### src/rtl/pp_pkg.sv
// Shared pipeline widths and control-bundle bit positions for the
// decode/issue slice.
package pp_pkg;
  localparam int DATA_W     = 32;
  localparam int IDX_W      = 4;
  localparam int NUM_REGS   = 16;
  localparam int CTRL_W     = 8;
  localparam int CTRL_REGWR = 0;
endpackage

### src/rtl/reg_file.sv
// 16-entry architectural register file: one write port and two
// combinational read ports with write-through. A synchronous reset clears it.
module reg_file
  import pp_pkg::*;
#(
  parameter int DATA_W_P = DATA_W,
  parameter int IDX_W_P  = IDX_W,
  parameter int NREGS_P  = NUM_REGS
) (
  input  logic                clk,
  input  logic                reset,
  input  logic                wr_en,
  input  logic [IDX_W_P-1:0]  wr_index,
  input  logic [DATA_W_P-1:0] wr_data,
  input  logic [IDX_W_P-1:0]  rd0_index,
  input  logic [IDX_W_P-1:0]  rd1_index,
  output logic [DATA_W_P-1:0] rd0_data,
  output logic [DATA_W_P-1:0] rd1_data
);

  logic [DATA_W_P-1:0] regs_q [NREGS_P];
  logic [DATA_W_P-1:0] regs_d [NREGS_P];

  always_comb begin
    regs_d = regs_q;
    if (wr_en) regs_d[wr_index] = wr_data;
  end

  // Reset takes priority, so a write arriving in the reset cycle is dropped.
  always_ff @(posedge clk) begin
    if (reset) begin
      for (int i = 0; i < NREGS_P; i++) regs_q[i] <= '0;
    end else begin
      regs_q <= regs_d;
    end
  end

  always_comb begin
    rd0_data = (wr_en && (wr_index == rd0_index)) ? wr_data : regs_q[rd0_index];
    rd1_data = (wr_en && (wr_index == rd1_index)) ? wr_data : regs_q[rd1_index];
  end

endmodule

### src/rtl/decode_issue_stage.sv
// Decode-to-execute boundary: register file reads, RAW interlock against
// EX/MEM producers, the ID/EX pipeline register and the interlock counter.
module decode_issue_stage
  import pp_pkg::*;
#(
  parameter int DATA_W_P = DATA_W,
  parameter int IDX_W_P  = IDX_W,
  parameter int CTRL_W_P = CTRL_W
) (
  input  logic                clk,
  input  logic                reset,
  input  logic                id_valid,
  input  logic [IDX_W_P-1:0]  id_rs0,
  input  logic [IDX_W_P-1:0]  id_rs1,
  input  logic                id_use0,
  input  logic                id_use1,
  input  logic [IDX_W_P-1:0]  id_rd,
  input  logic [DATA_W_P-1:0] id_imm,
  input  logic [DATA_W_P-1:0] id_pc,
  input  logic [CTRL_W_P-1:0] id_ctrl,
  input  logic                mem_valid,
  input  logic                mem_regwr,
  input  logic [IDX_W_P-1:0]  mem_rd,
  input  logic                wb_en,
  input  logic [IDX_W_P-1:0]  wb_index,
  input  logic [DATA_W_P-1:0] wb_data,
  input  logic                ex_hold,
  input  logic                ex_flush,
  output logic                stall_id,
  output logic                ex_valid,
  output logic [DATA_W_P-1:0] ex_rs0_data,
  output logic [DATA_W_P-1:0] ex_rs1_data,
  output logic [IDX_W_P-1:0]  ex_rs0,
  output logic [IDX_W_P-1:0]  ex_rs1,
  output logic [IDX_W_P-1:0]  ex_rd,
  output logic [DATA_W_P-1:0] ex_imm,
  output logic [DATA_W_P-1:0] ex_pc,
  output logic [CTRL_W_P-1:0] ex_ctrl,
  output logic [31:0]         stall_cycles
);

  logic [DATA_W_P-1:0] rs0_rdata, rs1_rdata;
  logic                hit_ex, hit_mem, interlock;

  logic                ex_valid_q, ex_valid_d;
  logic [DATA_W_P-1:0] ex_rs0_data_q, ex_rs0_data_d;
  logic [DATA_W_P-1:0] ex_rs1_data_q, ex_rs1_data_d;
  logic [IDX_W_P-1:0]  ex_rs0_q, ex_rs0_d;
  logic [IDX_W_P-1:0]  ex_rs1_q, ex_rs1_d;
  logic [IDX_W_P-1:0]  ex_rd_q, ex_rd_d;
  logic [DATA_W_P-1:0] ex_imm_q, ex_imm_d;
  logic [DATA_W_P-1:0] ex_pc_q, ex_pc_d;
  logic [CTRL_W_P-1:0] ex_ctrl_q, ex_ctrl_d;
  logic [31:0]         stall_cycles_q, stall_cycles_d;

  reg_file #(
    .DATA_W_P (DATA_W_P),
    .IDX_W_P  (IDX_W_P),
    .NREGS_P  (NUM_REGS)
  ) u_reg_file (
    .clk       (clk),
    .reset     (reset),
    .wr_en     (wb_en),
    .wr_index  (wb_index),
    .wr_data   (wb_data),
    .rd0_index (id_rs0),
    .rd1_index (id_rs1),
    .rd0_data  (rs0_rdata),
    .rd1_data  (rs1_rdata)
  );

  // WB is not a hazard source: write-through already covers it.
  always_comb begin
    hit_ex    = ex_valid_q && ex_ctrl_q[CTRL_REGWR] &&
                ((id_use0 && (id_rs0 == ex_rd_q)) || (id_use1 && (id_rs1 == ex_rd_q)));
    hit_mem   = mem_valid && mem_regwr &&
                ((id_use0 && (id_rs0 == mem_rd)) || (id_use1 && (id_rs1 == mem_rd)));
    interlock = id_valid && (hit_ex || hit_mem);
    stall_id  = interlock || ex_hold;
  end

  always_comb begin
    ex_valid_d    = ex_valid_q;
    ex_rs0_data_d = ex_rs0_data_q;
    ex_rs1_data_d = ex_rs1_data_q;
    ex_rs0_d      = ex_rs0_q;
    ex_rs1_d      = ex_rs1_q;
    ex_rd_d       = ex_rd_q;
    ex_imm_d      = ex_imm_q;
    ex_pc_d       = ex_pc_q;
    ex_ctrl_d     = ex_ctrl_q;
    if (ex_flush) begin
      ex_valid_d    = 1'b0;
      ex_rs0_data_d = '0;
      ex_rs1_data_d = '0;
      ex_rs0_d      = '0;
      ex_rs1_d      = '0;
      ex_rd_d       = '0;
      ex_imm_d      = '0;
      ex_pc_d       = '0;
      ex_ctrl_d     = '0;
    end else if (ex_hold) begin
      ex_valid_d = ex_valid_q;
    end else if (interlock) begin
      ex_valid_d = 1'b0;
    end else begin
      ex_valid_d    = id_valid;
      ex_rs0_data_d = rs0_rdata;
      ex_rs1_data_d = rs1_rdata;
      ex_rs0_d      = id_rs0;
      ex_rs1_d      = id_rs1;
      ex_rd_d       = id_rd;
      ex_imm_d      = id_imm;
      ex_pc_d       = id_pc;
      ex_ctrl_d     = id_ctrl;
    end
  end

  // Only genuine bubbles count; cycles absorbed by hold or flush do not.
  always_comb begin
    stall_cycles_d = stall_cycles_q;
    if (interlock && !ex_hold && !ex_flush && (stall_cycles_q != 32'hFFFF_FFFF))
      stall_cycles_d = stall_cycles_q + 32'd1;
  end

  always_ff @(posedge clk) begin
    if (reset) begin
      ex_valid_q     <= 1'b0;
      ex_rs0_data_q  <= '0;
      ex_rs1_data_q  <= '0;
      ex_rs0_q       <= '0;
      ex_rs1_q       <= '0;
      ex_rd_q        <= '0;
      ex_imm_q       <= '0;
      ex_pc_q        <= '0;
      ex_ctrl_q      <= '0;
      stall_cycles_q <= '0;
    end else begin
      ex_valid_q     <= ex_valid_d;
      ex_rs0_data_q  <= ex_rs0_data_d;
      ex_rs1_data_q  <= ex_rs1_data_d;
      ex_rs0_q       <= ex_rs0_d;
      ex_rs1_q       <= ex_rs1_d;
      ex_rd_q        <= ex_rd_d;
      ex_imm_q       <= ex_imm_d;
      ex_pc_q        <= ex_pc_d;
      ex_ctrl_q      <= ex_ctrl_d;
      stall_cycles_q <= stall_cycles_d;
    end
  end

  always_comb begin
    ex_valid     = ex_valid_q;
    ex_rs0_data  = ex_rs0_data_q;
    ex_rs1_data  = ex_rs1_data_q;
    ex_rs0       = ex_rs0_q;
    ex_rs1       = ex_rs1_q;
    ex_rd        = ex_rd_q;
    ex_imm       = ex_imm_q;
    ex_pc        = ex_pc_q;
    ex_ctrl      = ex_ctrl_q;
    stall_cycles = stall_cycles_q;
  end

endmodule

### config.mk
export PLATFORM = ihp-sg13g2
export DESIGN_NAME = decode_issue_stage
export DESIGN_NICKNAME = d
export VERILOG_FILES = /design/src/rtl/pp_pkg.sv /design/src/rtl/reg_file.sv /design/src/rtl/decode_issue_stage.sv
export SDC_FILE = /design/constraint.sdc
export NUM_CORES = 2
export LEC_CHECK = 0
export BUFFER_PORTS_ARGS = -buffer_cell sg13g2_buf_2
export CORE_MARGIN = 20
export CORE_UTILIZATION = 55
export DETAILED_ROUTE_END_ITERATION = 10
export PLACE_DENSITY = 0.8
export RECOVER_POWER = 50
export SYNTH_ARGS = -nofsm -noshare
export SYNTH_HDL_FRONTEND = slang
export SYNTH_SLANG_ARGS = --single-unit
### constraint.sdc
create_clock -name clk -period 1.7 [get_ports clk]
set_input_delay 0.255 -clock clk [delete_from_list [all_inputs] [get_ports clk]]
set_output_delay 0.255 -clock clk [all_outputs]
set_load 0.01 [all_outputs]
==> flow_metrics.env <==
export IMPL_clock_sinks=693
export IMPL_clockBufferDepth=3
export IMPL_p_sw_mw=6.87
export IMPL_peakVddDrop_mv=13.1
export IMPL_ys_types=34
export IMPL_clkSlewWorstSetupHoldPaths_ns=0.03
export IMPL_area_growth_syn_to_layout_pct=24.3
export IMPL_whs_ns=0.0809
export IMPL_cp_top_family="compound AO/OA/AOI/OAI gates"
export IMPL_core_region_area_um2=125000
export IMPL_worstSetupStartpointType="register"
export IMPL_pwr_share_seq_pct=55.8
export IMPL_hold_violations=0
export IMPL_min_period_ns=1.65
export IMPL_finalSetupTns_ns=0
export IMPL_num_io_pins=316
export IMPL_cp_num_buf_inv=3
export IMPL_grt_max_degree=17
export IMPL_crit_fanout=6
export IMPL_num_rows=93
export IMPL_violations="max-fanout violations"
export IMPL_crit_type="reg -> out"
export IMPL_combPwrFrac_pct=7.5
export IMPL_layout_nets=5476
export IMPL_leakagePower_nw=2990
export IMPL_p_clk_share_pct=36.6
export IMPL_power_mw=40.4
export IMPL_timing_slew_headroom_pct=82.2
export IMPL_yosys_warnings=1
export IMPL_cts_htree_levels=4
export IMPL_finClkSkew_ns=0.00718
export IMPL_crit_chain="xnor2_1 > and4_1 > a22oi_1 > a21o_1 > buf_8 > nand2_2 > buf_8 > buf_8"
export IMPL_hp_class="in -> reg"
export IMPL_ys_ff_latch=693
export IMPL_drc=0
export IMPL_vias=36400
export IMPL_grt_use_total_pct=15.7
export IMPL_critical_path_max_stage_delay_ns=0.20
export IMPL_drv_cap=0
export IMPL_fp_dieW_um=397
export IMPL_synth_ff_type="dfrbpq_1"
export IMPL_grt_pass1_vias=34700
export IMPL_die_area_um2=158000
export IMPL_final_common_cell="nand2_1"
export IMPL_design_area_um2=87100
export IMPL_fp_dieH_um=397
export IMPL_fmax_ghz=0.608
export IMPL_grt_pass1_wl_mm=283
export IMPL_status="complete, but fails checks"
export IMPL_first_pass_iters=8
export IMPL_cts_buffers_inserted=104
export IMPL_cpMaxStageDelayCell="dfrbpq_2"
export IMPL_antennaDiodeCount=0
export IMPL_tightest_slew_ns=0.446
export IMPL_vias_per_cell=6.81
export IMPL_swShare_pct=17.0
export IMPL_timing_final_max_slew_violations=0
export IMPL_io_buffers=315
export IMPL_postPlaceCellArea_um2=82000
export IMPL_gp_routability_congestion=0.650
export IMPL_insertion_delay_ns=0.35
export IMPL_required_ns=1.44
export IMPL_setup_viol=0
export IMPL_routed_wl_mm=196
export IMPL_ant_nets=0
export IMPL_drive_above_1_share_pct=12.3
export IMPL_drv_fanout=1
export IMPL_syn_avg_cell_area_um2=17.7
export IMPL_antenna_found_initial=0
export IMPL_ys_seq_area_share_pct=48.5
export IMPL_cpMostUsedCell="buf_8"
export IMPL_cp_arrival_ns=1.39
export IMPL_nWellTaps=0
export IMPL_rsz0062_at_grt="true"
export IMPL_synthesis_area_um2=70100
export IMPL_cp_end_kind="output port"
export IMPL_dr_first_iter_drc_count=3172
export IMPL_cts_tree="built"
export IMPL_cts_root_buf="buf_16"
export IMPL_layout_common_cells="nand2_1 (1040), tiehi (693), dfrbpq_1 (689), a21oi_1 (670), buf_1 (551)"
export IMPL_dp_hpwl_mm=150
export IMPL_intPower_mw=33.5
export IMPL_final_util_pct=69.5
export IMPL_grt_ovfl_total=0
export IMPL_fin_crit_sh_pct=96.8
export IMPL_wl_per_cell_um=36.7
export IMPL_start_util_pct=55.9
export IMPL_postSynthCellCount=3966
export IMPL_power_density_nw_per_um2=464
==> layout make-up <==
cell class                 instances  area, µm²
clock buffer                     114       5150
fill                            5520      38300
inverter                          22        120
multi-input combinational       2758      31700
sequential                       693      34000
tie                              693       5030
timing repair buffer            1070      11200
==> per-layer routing <==
metal   part of all wire, %  routed length, µm  track usage, %  up-vias
Metal1                    -                  -               -    16900
Metal2                   45              88300            36.9    17000
Metal3                   45              88100            25.1     2437
Metal4                  9.6              18900            1.76       66
Metal5                 0.46                902           0.165        -
==> worst register-to-register path, stage delays in order, from the launching register on <==
cell	delay, ns
dfrbpq_2	0.20
xnor2_1	0.09
and4_1	0.18
a22oi_1	0.09
buf_1	0.09
buf_1	0.06
buf_1	0.10
a21o_2	0.19
buf_4	0.11
buf_2	0.11
nor3_2	0.11
mux2_1	0.19
==> synth_stat cells, types with 9 or more instances <==
master    instances  share of area, %
a22oi_1         180               2.8
buf_1           279               2.9
nor2b_1          26              0.34
mux2_1           24              0.62
and2_1           14              0.18
or3_1             9              0.16
buf_8            13              0.44
nor2_1           44              0.46
a21oi_1         671               8.7
nand3_1         100               1.3
a21o_1           60               1.1
buf_2           149               1.9
nand2b_1         10              0.13
nand2_1        1041                11
xor2_1           18              0.37
mux4_1          254                14
inv_1            22              0.17
o21ai_1         102               1.3
dfrbpq_1        693                48
buf_4            51               1.1
nor3_1          138               1.8
or2_1            18              0.23
a221oi_1         12              0.25
==> power groups by stage <==
stage               combinational [mW]  clock (mW)  sequential [mW]
finish                            3.05        14.8             22.5
global placement                  2.89           0             22.7
detailed placement                2.93           0             22.7
floorplan                         1.80           0             22.7
CTS                               2.96        14.7             22.5
global route                      3.20        15.3             22.5
==> worst paths after layout <==
| kind | start | end | slack (ns) | cells after the start |
|---|---|---|---|---|
| setup / recovery | ex_rd[3]$_SDFFE_PP0P_ | stall_id | 0.05 | 8 |
| hold / removal | id_rd[3] | ex_rd[3]$_SDFFE_PP0P_ | 0.08 | 3 |
| setup reg to reg | ex_rd[3]$_SDFFE_PP0P_ | stall_cycles[13]$_SDFFE_PP0P_ | 0.06 | 11 |
| hold reg to reg | ex_rs0_data[18]$_SDFFE_PP0P_ | ex_rs0_data[18]$_SDFFE_PP0P_ | 0.28 | 2 |
==> timing repair <==
action	4_1_cts	5_1_grt
cloned	0	0
hold endpoints to repair	0	0
setup buffers	8	2
endpoints found under the setup margin	1	121
gates resized for setup	4	18
pin swaps	2	5
hold buffers	0	0
==> sequential cells by signal, indices dropped and copies added (netlist names), 8 cells and up <==
signal             flops
ex_pc                 32
ex_rs0_data           32
ex_rs1_data           32
ex_imm                32
stall_cycles          32
ex_ctrl                8
u_reg_file.regs_q    512
==> through the flow <==
step                      std cells  setup slack [ns]
after floorplan                4658             0.246
after global placement         5225            -0.112
after detailed placement       5227           -0.0845
after CTS                      5349          0.000304
after global routing           5350           -0.0671
final                          5350            0.0542
==> cell families (layout without fill, tap and decap cells) <==
group,count (synthesis),in the layout,synth area share (%)
and+or+nand+nor,1430,1430,16.0
AOI/OAI and AO/OA,1026,1026,14.2
DFF,693,693,48.5
buffers and inverters,514,1206,6.49
muxes,278,278,14.4
xor gates and xnor gates,24,24,0.497
other,1,693,0.0104
Note: power is estimated with default switching activity, not from simulation.
